==> config.mk <==
export PLATFORM = ihp-sg13g2
export DESIGN_NAME = rotary_input_decoder
export DESIGN_NICKNAME = d
export VERILOG_FILES = /design/src/rtl/rotary_pkg.sv /design/src/rtl/rotary_debounce.sv /design/src/rtl/rotary_input_decoder.sv
export SDC_FILE = /design/constraint.sdc
export NUM_CORES = 1
export LEC_CHECK = 0
export BUFFER_PORTS_ARGS = -buffer_cell sg13g2_buf_2
export CAP_MARGIN = 10
export CORE_ASPECT_RATIO = 1.75
export CORE_UTILIZATION = 45
export CTS_BUF_LIST = sg13g2_buf_16
export CTS_CLUSTER_SIZE = 6
export DETAILED_ROUTE_END_ITERATION = 16
export GPL_TIMING_DRIVEN = 0
export PLACE_DENSITY = 0.73
export SKIP_CTS_REPAIR_TIMING = 1
export SYNTH_ARGS = -nofsm -noshare
export SYNTH_HDL_FRONTEND = slang
export SYNTH_SLANG_ARGS = --single-unit
==> constraint.sdc <==
create_clock -name clk -period 2.1 [get_ports clk]
set_input_delay 0.42 -clock clk [delete_from_list [all_inputs] [get_ports clk]]
set_output_delay 0.42 -clock clk [all_outputs]
set_load 0.1 [all_outputs]
==> src/rtl/rotary_pkg.sv <==
`default_nettype none
// ----------------------------------------------------------------------------
// rotary_pkg : shared types and helpers for the rotary encoder front-end
// Rev 1.0
// ----------------------------------------------------------------------------
package rotary_pkg;

  localparam logic [2:0] C_ST_IDLE = 3'd0;
  localparam logic [2:0] C_ST_CW1  = 3'd1;
  localparam logic [2:0] C_ST_CW2  = 3'd2;
  localparam logic [2:0] C_ST_CW3  = 3'd3;
  localparam logic [2:0] C_ST_CCW1 = 3'd4;
  localparam logic [2:0] C_ST_CCW2 = 3'd5;
  localparam logic [2:0] C_ST_CCW3 = 3'd6;

  typedef enum logic [2:0] {
    ST_IDLE = C_ST_IDLE,
    ST_CW1  = C_ST_CW1,
    ST_CW2  = C_ST_CW2,
    ST_CW3  = C_ST_CW3,
    ST_CCW1 = C_ST_CCW1,
    ST_CCW2 = C_ST_CCW2,
    ST_CCW3 = C_ST_CCW3
  } rot_state_t;

  localparam logic [1:0] C_DETENT = 2'b11;

  // Accelerated step only for a repeat of the previous direction arriving quickly.
  function automatic logic accel_sel(input logic have_last, input logic same_dir,
                                     input logic fast);
    return have_last & same_dir & fast;
  endfunction

endpackage
`default_nettype wire

==> src/rtl/rotary_debounce.sv <==
`default_nettype none
// ----------------------------------------------------------------------------
// rotary_debounce : 2-FF synchroniser plus counter debouncer for one idle-high pin
// Rev 1.0
// ----------------------------------------------------------------------------
module rotary_debounce #(
  parameter int DEB_CYCLES = 50000
) (
  input  logic clk,
  input  logic rst,
  input  logic i_raw,
  output logic o_stable
);

  localparam int CNT_W = (DEB_CYCLES > 1) ? $clog2(DEB_CYCLES) : 1;
  localparam logic [CNT_W-1:0] C_CNT_LAST = CNT_W'(DEB_CYCLES - 1);

  logic             r_s1;
  logic             r_s2;
  logic             r_stable;
  logic [CNT_W-1:0] r_cnt;

  always_ff @(posedge clk or negedge rst) begin
    if (!rst) begin
      r_s1     <= 1'b1;
      r_s2     <= 1'b1;
      r_stable <= 1'b1;
      r_cnt    <= '0;
    end else begin
      r_s1 <= i_raw;
      r_s2 <= r_s1;
      if (r_s2 == r_stable) begin
        r_cnt <= '0;
      end else if (r_cnt == C_CNT_LAST) begin
        r_stable <= r_s2;
        r_cnt    <= '0;
      end else begin
        r_cnt <= r_cnt + 1'b1;
      end
    end
  end

  assign o_stable = r_stable;

endmodule
`default_nettype wire

==> src/rtl/rotary_input_decoder.sv <==
`default_nettype none
// ----------------------------------------------------------------------------
// rotary_input_decoder : debounced quadrature/switch decoder with wrapping counter
// Optional acceleration enabled by defining ROT_ACCEL_EN.  Rev 1.0
// ----------------------------------------------------------------------------
module rotary_input_decoder
  import rotary_pkg::*;
#(
  parameter int DEB_CYCLES  = 50000,
  parameter int POS_W       = 8,
  parameter int POS_MAX     = 59,
  parameter int FAST_CYCLES = 2500000,
  parameter int ACCEL_STEP  = 5
) (
  input  logic             clk,
  input  logic             rst,
  input  logic             iA,
  input  logic             iB,
  input  logic             SW,
  input  logic             i_pos_clr,
  output logic             o_cw,
  output logic             o_ccw,
  output logic             o_press,
  output logic             o_sw,
  output logic [POS_W-1:0] o_pos
);

  localparam int C_EXT_W = POS_W + 1;
  localparam logic [C_EXT_W-1:0] C_MOD = C_EXT_W'(POS_MAX + 1);

  if (ACCEL_STEP < 1 || ACCEL_STEP > POS_MAX || FAST_CYCLES < 1) begin : g_bad_param
    $error("rotary_input_decoder: ACCEL_STEP/FAST_CYCLES out of range");
  end

  logic       w_a;
  logic       w_b;
  logic       w_sw_st;
  logic [1:0] w_ab;

  rotary_debounce #(.DEB_CYCLES(DEB_CYCLES)) u_deb_a (
    .clk(clk), .rst(rst), .i_raw(iA), .o_stable(w_a));
  rotary_debounce #(.DEB_CYCLES(DEB_CYCLES)) u_deb_b (
    .clk(clk), .rst(rst), .i_raw(iB), .o_stable(w_b));
  rotary_debounce #(.DEB_CYCLES(DEB_CYCLES)) u_deb_sw (
    .clk(clk), .rst(rst), .i_raw(SW), .o_stable(w_sw_st));

  assign w_ab = {w_a, w_b};

  rot_state_t r_state;
  logic [1:0] r_ab_prev;
  logic       r_sw_prev;
  rot_state_t w_state_nxt;
  logic       w_cw_hit;
  logic       w_ccw_hit;

  // Any code pair not listed under a state is a two-bit jump and aborts the detent.
  always_comb begin
    w_state_nxt = r_state;
    w_cw_hit    = 1'b0;
    w_ccw_hit   = 1'b0;
    if (w_ab == C_DETENT) begin
      w_state_nxt = ST_IDLE;
      w_cw_hit    = (r_state == ST_CW3);
      w_ccw_hit   = (r_state == ST_CCW3);
    end else begin
      case (r_state)
        ST_IDLE: begin
          if (r_ab_prev == C_DETENT && w_ab == 2'b01)      w_state_nxt = ST_CW1;
          else if (r_ab_prev == C_DETENT && w_ab == 2'b10) w_state_nxt = ST_CCW1;
        end
        ST_CW1:  if (w_ab == 2'b00) w_state_nxt = ST_CW2;
                 else if (w_ab == 2'b10) w_state_nxt = ST_IDLE;
        ST_CW2:  if (w_ab == 2'b10) w_state_nxt = ST_CW3;
                 else if (w_ab == 2'b01) w_state_nxt = ST_CW1;
        ST_CW3:  if (w_ab == 2'b00) w_state_nxt = ST_CW2;
                 else if (w_ab == 2'b01) w_state_nxt = ST_IDLE;
        ST_CCW1: if (w_ab == 2'b00) w_state_nxt = ST_CCW2;
                 else if (w_ab == 2'b01) w_state_nxt = ST_IDLE;
        ST_CCW2: if (w_ab == 2'b01) w_state_nxt = ST_CCW3;
                 else if (w_ab == 2'b10) w_state_nxt = ST_CCW1;
        ST_CCW3: if (w_ab == 2'b00) w_state_nxt = ST_CCW2;
                 else if (w_ab == 2'b10) w_state_nxt = ST_IDLE;
        default: w_state_nxt = ST_IDLE;
      endcase
    end
  end

  logic [POS_W-1:0] w_step;

`ifdef ROT_ACCEL_EN
  localparam int GAP_W = $clog2(FAST_CYCLES + 1);
  localparam logic [GAP_W-1:0] C_GAP_SAT = GAP_W'(FAST_CYCLES);

  logic [GAP_W-1:0] r_gap;
  logic             r_have_last;
  logic             r_last_cw;

  assign w_step = accel_sel(r_have_last, r_last_cw == w_cw_hit, r_gap < C_GAP_SAT)
                  ? POS_W'(ACCEL_STEP) : POS_W'(1);

  always_ff @(posedge clk or negedge rst) begin
    if (!rst) begin
      r_gap       <= '0;
      r_have_last <= 1'b0;
      r_last_cw   <= 1'b0;
    end else if (w_cw_hit || w_ccw_hit) begin
      r_gap       <= '0;
      r_have_last <= 1'b1;
      r_last_cw   <= w_cw_hit;
    end else if (r_gap != C_GAP_SAT) begin
      r_gap <= r_gap + 1'b1;
    end
  end
`else
  assign w_step = POS_W'(1);
`endif

  logic [C_EXT_W-1:0] w_up_sum;
  logic [POS_W-1:0]   w_pos_up;
  logic [POS_W-1:0]   w_pos_dn;

  assign w_up_sum = {1'b0, o_pos} + {1'b0, w_step};
  assign w_pos_up = (w_up_sum >= C_MOD) ? POS_W'(w_up_sum - C_MOD) : POS_W'(w_up_sum);
  assign w_pos_dn = (o_pos < w_step) ? POS_W'({1'b0, o_pos} + C_MOD - {1'b0, w_step})
                                     : (o_pos - w_step);

  always_ff @(posedge clk or negedge rst) begin
    if (!rst) begin
      r_state   <= ST_IDLE;
      r_ab_prev <= C_DETENT;
      r_sw_prev <= 1'b1;
      o_cw      <= 1'b0;
      o_ccw     <= 1'b0;
      o_press   <= 1'b0;
      o_sw      <= 1'b0;
      o_pos     <= '0;
    end else begin
      r_state   <= w_state_nxt;
      r_ab_prev <= w_ab;
      r_sw_prev <= w_sw_st;
      o_cw      <= w_cw_hit;
      o_ccw     <= w_ccw_hit;
      o_press   <= r_sw_prev & ~w_sw_st;
      o_sw      <= ~w_sw_st;
      if (i_pos_clr)      o_pos <= '0;
      else if (w_cw_hit)  o_pos <= w_pos_up;
      else if (w_ccw_hit) o_pos <= w_pos_dn;
    end
  end

endmodule
`default_nettype wire

### After elaboration in Yosys (flattened, before gate mapping)

Index checks and enable logic that the tools add are counted.

| cells by class | value |
|---|---|
| reduce and logical (&&, ||, !) cells | 9 |
| $add $sub $neg | 8 |
| bitwise logic cells | 5 |
| magnitude comparators | 2 |
| equality and inequality tests | 19 |
| muxes and demuxes | 27 |

Operators with widths:

| kind | number |
|---|---|
| two-way mux 16 bit | 6 |
| adder 16 x 1 -> 16 bit (second input constant) | 3 |
| equality test 16 bit (second input constant) | 3 |
| two-way mux 8 bit | 5 |
| two-way mux 3 bit | 13 |
| case mux 3 bit (7 select lines) | 1 |
| subtractor 8 x 1 -> 8 bit (second input constant) | 2 |
| != test 4 bit (second input constant) | 3 |
| adder 8 x 1 -> 9 bit (second input constant) | 1 |
| equality test 3 bit (second input constant) | 3 |
| >= comparator 9 x 6 -> 1 bit (second input constant) | 1 |
| adder 8 x 6 -> 8 bit (second input constant) | 1 |
| less-than comparator 8 x 1 -> 1 bit (second input constant) | 1 |
| subtractor 8 x 6 -> 8 bit (second input constant) | 1 |
| equality test 2 bit (second input constant) | 3 |
| equality test 3 x 2 -> 1 bit (second input constant) | 2 |
| AND reduction 2 bit | 3 |
| inverter 1 bit | 4 |
| equality test 1 bit | 3 |
| equality test 3 x 1 -> 1 bit (second input constant) | 1 |
| zero test 3 bit | 1 |
| AND reduction 3 bit | 1 |
| nonzero test 3 bit | 1 |
| equality test 2 x 1 -> 1 bit (second input constant) | 1 |
| other kinds (4) | 6 |

| word-level totals | value |
|---|---|
| register bits | 75 |
| output and inout port bits | 12 |

### Longest topological paths before layout

Gate-level depths: netlist of the first run.

| logic depth | value |
|---|---|
| word-level depth | 6 |
| mapped depth | 7 |
| gate-level depth less buffers | 6 |

### Hierarchy

A second synthesis of the first run with hierarchy kept.

| unflattened totals | value |
|---|---|
| cells, all modules | 378 |
| area, all modules | 6776.7 um2 |

By module, submodules not included:

| module | sequential area each (um2) | times used | cells an instance | area each (um2) |
|---|---|---|---|---|
| rotary_debounce | 930.8 | 3 | 87 | 1620.3 |
| rotary_input_decoder | 881.8 | 1 | 117 | 1915.9 |

### Worst setup path before layout of the first run

No wires, ideal clock.

| timing path | value |
|---|---|
| path type | reg2reg |
| start point | register o_pos[0] |
| end point | register o_pos[6] |
| stages on the path, launching flop included | 6 |
| required time | 1.974 ns |
| period minus slack after synthesis | 1.359 ns |
| setup slack | 0.741 ns |
| path buffers | 0 |
| setup time | 0.126 ns |
| arrival | 1.233 ns |
| cell sequence | dfrbpq_1 or4_1 or3_1 mux2_1 or4_1 a21oi_1 |

| between the ends | value |
|---|---|
| cells in the longest elaborated chain, start to end | 6 |

RTL lines:

| element | RTL line | text |
|---|---|---|
| start: declaration | rotary_input_decoder.sv:25 | `output logic [POS_W-1:0] o_pos` |
| start signal: assignment | rotary_input_decoder.sv:146 | `else if (w_cw_hit) o_pos <= w_pos_up;` |
| start signal: assignment | rotary_input_decoder.sv:147 | `else if (w_ccw_hit) o_pos <= w_pos_dn;` |
| adder 8 x 6 -> 8 bit | rotary_input_decoder.sv:124 | `assign w_pos_dn = (o_pos < w_step) ? POS_W'({1'b0, o_pos} + C_MOD - {1'b0, w_step})` |
| subtractor 8 x 1 -> 8 bit | rotary_input_decoder.sv:124 |  |
| two-way mux 8 bit | rotary_input_decoder.sv:124 |  |
| two-way mux 8 bit | rotary_input_decoder.sv:147 |  |
| two-way mux 8 bit (*) | rotary_input_decoder.sv:146 |  |
| two-way mux 8 bit (*) | rotary_input_decoder.sv:145 | `if (i_pos_clr) o_pos <= '0;` |

Every way passes the cells marked *; elsewhere a longest branch is shown, timed or not. The select of a mux whose other input is x is not followed.
A chain may end at the register's enable or synchronous reset.

### Worst setup path in the final report of the first run

| timing path | value |
|---|---|
| start point | register u_deb_a.r_stable (netlist: u_deb_a.o_stable) |
| end point | register o_pos[6] |

| between the ends | value |
|---|---|
| cells in the longest elaborated chain, start to end | 4 |

RTL lines:

| element | RTL line | text |
|---|---|---|
| start: declaration | rotary_debounce.sv:20 | `logic r_stable;` |
| start signal: assignment | rotary_debounce.sv:35 | `r_stable <= r_s2;` |
| equality test 2 bit (*) | rotary_input_decoder.sv:61 | `if (w_ab == C_DETENT) begin` |
| two-way mux 1 bit | rotary_input_decoder.sv:61 |  |
| two-way mux 8 bit | rotary_input_decoder.sv:146 |  |
| two-way mux 8 bit | rotary_input_decoder.sv:145 |  |

Every way passes the cells marked *; elsewhere a longest branch is shown, timed or not.

==> results.yml, run 1 <==
outcome:
  status: "finished, violations left"
  violations: "fanout limit"
sta:
  finalHoldViolations: 0
  fin_ws_ps: 842.9
  clock_skew_ps: 4.179
  drv_slew: 0
  drv_fanout: 1
  setup_viol: 0
  fmax_mhz: 795.5
  period_share_pct: 59.86
  worstMarginPinSlew_ps: 238.3
  rsz0062_at_grt: "no"
  period_minus_slack_ps: 1257
  slew_headroom_pct: 90.50
  tns_ps: 0
floorplanning:
  rows: 41
  tap-cell-count: 0
  io_pins: 18
  start_util_pct: 46.48
  core-area_um2: 13990
  fp.dieW_um: 125.9
  die_h_um: 194
  dieArea_um2: 24420
yosys:
  yosysSeqAreaShare_pct: 56.52
  synth_top_flop_cell: "dfrbpq_1"
  avgSynthCellArea_um2: 18.21
  synth_cell_types: 32
  synth_warnings: 1
  syn_inst: 357
  synth-seq-cells: 75
  netlist_area_um2: 6501
  syn-num-nets: 363
clocking:
  htree_levels: 4
  cts-root-buf: "buf_16"
  cts_max_path_buffers: 2
  clkLatencyLatePin_ps: 210
  cts_tree: "built"
  cts.clk_slew.worst_paths_ps: 20
  clock_sinks: 75
  cts_inserted_buffers: 17
placed_design:
  dpl_cell_area_um2: 6777
  gp_congestion: 0.4499
  place_inst: 391
  place_ws_ps: 588.9
  hpwlAfterDp_um: 6842
  io_buffers: 16
final_layout:
  drive_above_1_share_pct: 10.17
  fill_cells: 754
  area_growth_pct: 16.52
  seq_area_um2: 3674
  layoutNonFillerInstCount: 413
  antenna_cells: 0
  fin_util_pct: 54.16
  multiInputGateArea_um2: 2609
  finalNetCount: 416
  design_area_um2: 7575
setup_path:
  cp_top_family: "simple AND/OR/NAND/NOR gates"
  path_cells: "buf_1 -> nor2_2 -> nand4_1 -> buf_1 -> mux2_1 -> or4_1 -> a21oi_1"
  critPathKind: "reg -> reg"
  cp-end-kind: "flip-flop"
  cp_common_cell: "buf_1"
  crit_path_start_kind: "flip-flop"
  cp.required_ps: 2180
  critPathMaxStageDelay_ps: 180
  cp_max_fo: 8
  worst-path-buf-inv: 2
  crit_slowest_cell: "dfrbpq_1"
  worstPathArrival_ps: 1340
power:
  p_leak_nw: 447.5
  vdd_drop_max_uv: 3993
  powerDensity_nw_per_um2: 481.4
route:
  wl_metal2_um: 5741
  drtIter0Drc: 162
  route.metal4.wl_um: 382
  antenna_left: 0
  drt_wl_total_um: 9470
  routed-wl-metal3_um: 3346
  routedWlPerCell_um: 22.93
  firstDrtPassIters: 4
  vias: 2581
  drc_errors: 0
  viasPerCell: 6.249
job:
  cap_violations: 0
global_routing:
  grt_pass1_vias: 2487
  grt_util_all_layers_pct: 5.892
  overflow: 0
  grt_antenna_before_repair: 0
  grt_max_degree: 17
  grt_pass1_wl_um: 15570
hold_path:
  hold_path_class: "reg -> reg"
power breakdown:
group / internal, mW / switching (mW) / total [mW]
clock network: 1.17 / 0.456 / 1.63
logic: 0.0170 / 0.0368 / 0.0538
registers: 1.95 / 0.0110 / 1.96
total: 3.14 / 0.503 / 3.65
cells by family after synthesis:
| kind of cell | share of synthesized area [%] |
|---|---|
| simple gates | 23.33 |
| flops | 56.52 |
| xor+xnor | 11.83 |
| buf+inv | 3.349 |
| compound gates | 3.571 |
| mux | 1.395 |
path summary, 6_finish.rpt:
path                       slack (ps)  cells past startpoint                      endpoint                         start
min                               190                      0       u_deb_sw.r_s2$_DFF_PN1_       u_deb_sw.r_s1$_DFF_PN1_
max in group asynchronous         860                      4  u_deb_sw.r_cnt[10]$_DFF_PN0_                           rst
max reg2reg                       840                      7          o_pos[6]$_DFFE_PN0P_  u_deb_a.o_stable$_DFFE_PN1P_
min in group asynchronous         530                      2   u_deb_a.r_cnt[11]$_DFF_PN0_                           rst
min reg2reg                       190                      0       u_deb_sw.r_s2$_DFF_PN1_       u_deb_sw.r_s1$_DFF_PN1_
max                               840                      7          o_pos[6]$_DFFE_PN0P_  u_deb_a.o_stable$_DFFE_PN1P_
registers in the layout (all words and copies together) (netlist names), 2 cells and up:
register        cells
u_deb_sw.r_cnt     16
u_deb_a.r_cnt      16
u_deb_b.r_cnt      16
o_pos               8
r_state             3
r_ab_prev           2
synth_stat cells (all sizes together) (4+ instances only):
| library cell | count | area share (%) |
|---|---|---|
| dfrbpq | 75 | 57 |
| nor4 | 5 | 1.0 |
| xor2 | 27 | 6.0 |
| nor3 | 19 | 2.8 |
| mux2 | 5 | 1.4 |
| inv | 17 | 1.5 |
| nor2 | 65 | 7.4 |
| o21ai | 8 | 1.1 |
| nand2b | 9 | 1.3 |
| nand4 | 15 | 2.5 |
| nand2 | 24 | 2.7 |
| buf | 12 | 1.9 |
| nand3 | 16 | 2.2 |
| a21oi | 9 | 1.3 |
| and4 | 4 | 0.89 |
| xnor2 | 26 | 5.8 |
worst register-to-register path, delay by kind of cell, from the launching register on:
| family | cells | stage delay [ps] |
|---|---|---|
| buffers and inverters | 2 | 300 |
| AOI/OAI and AO/OA | 1 | 80 |
| and+or+nand+nor | 3 | 390 |
| muxes | 1 | 180 |
| DFF | 1 | 180 |
through the flow:
stage,hold slack [ps],power (mW)
floorplan,183.6,1.998
global placement,185.8,2.025
detailed placement,186.4,2.033
CTS,193.0,3.670
global route,200.4,3.734
finish,193.7,3.646
cells in the final DEF (no fill, tap or decap), drive strengths merged:
master,n
a221oi,3
nand3,16
and4,4
nor2b,3
mux2,5
or3,3
dfrbpq,75
a22oi,2
nor2,65
nand2b,9
xnor2,26
xor2,27
nand2,24
and3,1
o21ai,8
buf,63
or4,3
or2,1
a21o,1
nor3,19
inv,22
nand4,15
nor4,5
and2,3
nand3b,1
a21oi,9
area by class of cell:
class / count / area share [%]
Clock buffer: 17 / 10.18
Clock inverter: 5 / 0.3593
Buffer: 12 / 1.629
Inverter: 17 / 1.246
Timing Repair Buffer: 34 / 3.641
Multi-Input combinational cell: 253 / 34.44
Sequential cell: 75 / 48.50
per-layer routing:
metal / part of all wire, % / global-route usage, % / vias to the layer above
Metal2: 61 / 18.06 / 1143
Metal1: - / - / 1379
Metal5: 0 / 0 / -
Metal3: 35 / 6.969 / 59
Metal4: 4.0 / 0.01963 / 0
Note: power is estimated with default switching activity, not from simulation.
==> run 2: changes to the inputs <==
clock period = 1.3 ns   (was 2.1 ns; I/O delays follow)
==> run 2 against run 1 <==
  * The flow still finishes with violations (fanout limit)
  * Fmax increased by 4.5%
  * Final area increased by 1.3%
  * Clock-buffer cell count unchanged
  * Hold slack got worse by 41 ps
  * First-iteration DRC count increased by 1.2%
  * Sequential share of layout area decreased by 0.51 points
  * Global-route usage about the same
  * Critical path depth unchanged
  * Non-clock buffer count increased by 1
  * Wire length decreased by 0.24%
  * Clock skew increased by 1.9 ps
  * Critical path type unchanged
  * Critical endpoint unchanged
==> results.yml, run 2 (same netlist as run 1, synthesis figures left out) <==
floorplanning:
  tap-cell-count: 0
  core-area_um2: 13990
  rows: 41
  die_h_um: 194
  io_pins: 18
  fp.dieW_um: 125.9
  dieArea_um2: 24420
  start_util_pct: 46.48
sta:
  worstMarginPinSlew_ps: 238.8
  period_minus_slack_ps: 1203
  drv_slew: 0
  fmax_mhz: 831.4
  fin_hold_ws_ps: 152.4
  rsz0062_at_grt: "no"
  fin_ws_ps: 97.17
  clock_skew_ps: 6.078
  drv_fanout: 1
  finalHoldViolations: 0
  slew_headroom_pct: 90.48
  period_share_pct: 92.53
  setup_viol: 0
global_routing:
  grt_max_degree: 17
  overflow: 0
  grt_pass1_wl_um: 15720
  grt_pass1_vias: 2580
  grt_antenna_before_repair: 0
  grt_util_all_layers_pct: 5.846
setup_path:
  r2r_cells: 7
  cp.required_ps: 1380
  cp-end-kind: "flip-flop"
  cp_max_fo: 8
  critPathKind: "reg -> reg"
  worstPathArrival_ps: 1280
  crit_path_start_kind: "flip-flop"
route:
  firstDrtPassIters: 4
  vias: 2560
  viasPerCell: 6.038
  routedWlPerCell_um: 22.28
  antenna_left: 0
  drtIter0Drc: 164
  drc_errors: 0
  drt_wl_total_um: 9447
placed_design:
  gp_congestion: 0.4418
  place_inst: 391
  dpl_cell_area_um2: 6784
  hpwlAfterDp_um: 6869
  place_ws_ps: 0.6215
  io_buffers: 16
final_layout:
  design_area_um2: 7671
  fill_cells: 761
  most-common-layout-cells: "dfrbpq_1 (71), nor2_1 (63), inv_1 (31)"
  layoutNonFillerInstCount: 424
  reg_top3: "u_deb_a.r_cnt x16, u_deb_b.r_cnt x16, u_deb_sw.r_cnt x16"
  finalNetCount: 417
  area_growth_pct: 18.00
  antenna_cells: 0
  multiInputGateArea_um2: 2631
  final_common_cell: "dfrbpq_1"
  drive_above_1_share_pct: 12.26
  seq_area_um2: 3681
hold_path:
  hold_path_class: "in -> reg"
  hold_depth: 2
clocking:
  cts-root-buf: "buf_16"
  cts_inserted_buffers: 17
  cts_tree: "built"
  clkLatencyLatePin_ps: 210
  clock_sinks: 75
  htree_levels: 4
  cts.clk_slew.worst_paths_ps: 20
  cts_max_path_buffers: 2
power:
  finalPower_mw: 5.956
  vdd_drop_max_uv: 3937
  powerDensity_nw_per_um2: 776.4
  p_leak_nw: 438.4
job:
  cap_violations: 0
outcome:
  violations: "fanout limit"
  status: "finished, violations left"
## run 2: per-layer routing
layer,vias to the layer above,wire length [um],GRT usage (%)
Metal1,1389,-,-
Metal2,1141,6125,17.73
Metal3,30,3207,7.072
Metal4,0,114,0
Metal5,-,0,0
## run 2: power by group
part / internal [mW] / switching, mW
Sequential: 3.16 / 0.0188
Clock: 1.92 / 0.777
Combinational: 0.0283 / 0.0583
## run 2: path summary, 6_finish.rpt
path	start	end	slack (ps)
setup / recovery	u_deb_a.o_stable$_DFFE_PN1P_	o_pos[6]$_DFFE_PN0P_	100
setup reg to reg	u_deb_a.o_stable$_DFFE_PN1P_	o_pos[6]$_DFFE_PN0P_	100
hold reg to reg	u_deb_a.r_s1$_DFF_PN1_	u_deb_a.r_s2$_DFF_PN1_	190
min in group asynchronous	rst	u_deb_sw.r_cnt[13]$_DFF_PN0_	390
hold / removal	SW	u_deb_sw.r_s1$_DFF_PN1_	150
max in group asynchronous	rst	u_deb_a.r_cnt[14]$_DFF_PN0_	230
## run 2: layout make-up
class,instances,share of cell area [%]
buffer,12,1.608
multi-input combinational,253,34.30
clock inverter,15,1.064
inverter,17,1.230
timing repair buffer,35,3.761
sequential,75,47.99
clock buffer,17,10.05
## run 2: worst max-delay path, cell delays in order, from the launching register on
cell and delay (ps):
dfrbpq_1 180, buf_2 120, nor2_2 90, nand4_1 120, buf_1 150, mux2_1 170, or4_1 170, a21oi_1 80
## run 2: stage by stage
stage               util [%]  setup TNS, ps
floorplan                  -              0
global placement       47.57          -8142
detailed placement     48.51              0
CTS                    54.61              0
global route           54.85              0
finish                 54.85              0
==> run 3: changes to the inputs <==
CORE_MARGIN = 30   (was default)
HOLD_SLACK_MARGIN = 0.03   (was default)
RECOVER_POWER = 50   (was default)
==> run 3 against run 2 <==
  * Clock power about the same
  * First-iteration DRC count decreased by 14%
  * Via count decreased by 1.1%
  * The flow still finishes with violations (fanout limit)
  * Largest power group unchanged
  * Clock-buffer cell count unchanged
==> results.yml, run 3 (same netlist as run 1, synthesis figures left out) <==
final_layout:
  final_common_cell: "dfrbpq_1"
  antenna_cells: 0
  finalNetCount: 416
  most-common-layout-cells: "dfrbpq_1 (71), nor2_1 (63), inv_1 (31)"
  fin_util_pct: 53.33
  area_growth_pct: 17.53
  reg_top3: "u_deb_a.r_cnt x16, u_deb_b.r_cnt x16, u_deb_sw.r_cnt x16"
  drive_above_1_share_pct: 10.40
global_routing:
  grt_pass1_vias: 2542
  grt_pass1_wl_um: 15760
  overflow: 0
  grt_antenna_before_repair: 0
  grt_max_degree: 17
  grt_util_all_layers_pct: 4.331
power:
  p_leak_nw: 461.7
  switching_share_pct: 14.19
  combPwrFrac_pct: 1.5
  vdd_drop_max_uv: 3290
  p_seq_share_pct: 53.4
  pwr-share-clk_pct: 45.2
  powerDensity_nw_per_um2: 778.2
  switchingPower_uw: 843.9
  intPower_mw: 5.101
floorplanning:
  rows: 42
  io_pins: 18
  fp.dieW_um: 150.9
  core-area_um2: 14330
  start_util_pct: 45.38
  tap-cell-count: 0
  dieArea_um2: 33040
  die_h_um: 219
sta:
  worstMarginPinSlew_ps: 424.0
  slew_headroom_pct: 83.09
  rsz0062_at_grt: "no"
  setup_viol: 0
  tns_ps: 0
  clock_skew_ps: 6.014
  fmax_mhz: 828.9
  drv_fanout: 1
  period_share_pct: 92.80
  period_minus_slack_ps: 1206
  finalHoldViolations: 0
  drv_slew: 0
  fin_ws_ps: 93.55
setup_path:
  rrSetupSlack_ps: 90
  cp_max_fo: 7
  worstPathArrival_ps: 1290
  crit_path_start_kind: "flip-flop"
  cp-end-kind: "flip-flop"
  critPathKind: "reg -> reg"
  cp.required_ps: 1390
route:
  antenna_left: 0
  viasPerCell: 5.988
  firstDrtPassIters: 4
  vias: 2533
  top_layer: "Metal4"
  route.metal4.wl_um: 216
  wl_metal2_um: 5825
  drc_errors: 0
  drtIter0Drc: 141
  drt_wl_total_um: 9448
  routed-wl-metal3_um: 3406
  routedWlPerCell_um: 22.34
job:
  cap_violations: 0
clocking:
  cts.clk_slew.worst_paths_ps: 20
  cts_inserted_buffers: 17
  cts_max_path_buffers: 2
  cts-root-buf: "buf_16"
  clock_sinks: 75
  clkLatencyLatePin_ps: 210
  cts_tree: "built"
  htree_levels: 4
placed_design:
  hpwlAfterDp_um: 6956
  gp_congestion: 0.4826
  io_buffers: 16
  place_ws_ps: 48.16
hold_path:
  hold_path_class: "in -> reg"
outcome:
  violations: "fanout limit"
  status: "finished, violations left"
## run 3: final timing paths
| check | cells past startpoint | endpoint | startpoint |
|---|---|---|---|
| max reg2reg | 7 | u_deb_sw.r_cnt[14]$_DFF_PN0_ | u_deb_sw.r_cnt[1]$_DFF_PN0_ |
| max | 7 | u_deb_sw.r_cnt[14]$_DFF_PN0_ | u_deb_sw.r_cnt[1]$_DFF_PN0_ |
| min in group asynchronous | 2 | u_deb_b.r_cnt[9]$_DFF_PN0_ | rst |
| min | 2 | u_deb_b.r_s1$_DFF_PN1_ | iB |
| max in group asynchronous | 4 | u_deb_a.r_s1$_DFF_PN1_ | rst |
| min reg2reg | 0 | u_deb_a.r_s2$_DFF_PN1_ | u_deb_a.r_s1$_DFF_PN1_ |
## run 3: power by group through the flow
stage               sequential, mW  clock, mW  combinational, mW
CTS                           3.17       2.73             0.0893
global placement              3.20          0             0.0730
detailed placement            3.20          0             0.0886
finish                        3.17       2.68             0.0873
global route                  3.17       2.83             0.0986
floorplan                     3.19          0             0.0334
## run 3: layout make-up
cell class / count / area (um^2)
plain buffers: 12 / 125.2
inverters: 17 / 94.35
multi-input cells: 253 / 2620
fillers: 786 / 6686
clock inverters: 15 / 81.65
repair buffers: 34 / 266.7
flip-flops and latches: 75 / 3681
clock buffers: 17 / 771.1
## run 3: critical path, stage by stage (launching register included)
cell and delay [ps]:
dfrbpq_1 210, and4_1 180, buf_8 90, and4_1 170
buf_8 90, nand4_1 150, xor2_1 140, nor2_2 50
## run 3: per-stage QoR
stage                     cells  hold WS (ps)  cell area, um^2  power [mW]
after floorplan             357         183.6             6508       3.227
after global placement      373         184.0             6653       3.271
after detailed placement    391         184.2             6784       3.285
after CTS                   423         127.7             7637       5.992
after global routing        423         131.2             7640       6.100
final                       423         153.4             7640       5.946
## run 3: routing by layer
metal	GRT usage, %	vias up
Metal3	5.724	47
Metal5	0	-
Metal4	0.04127	0
Metal2	12.23	1101
Metal1	-	1385
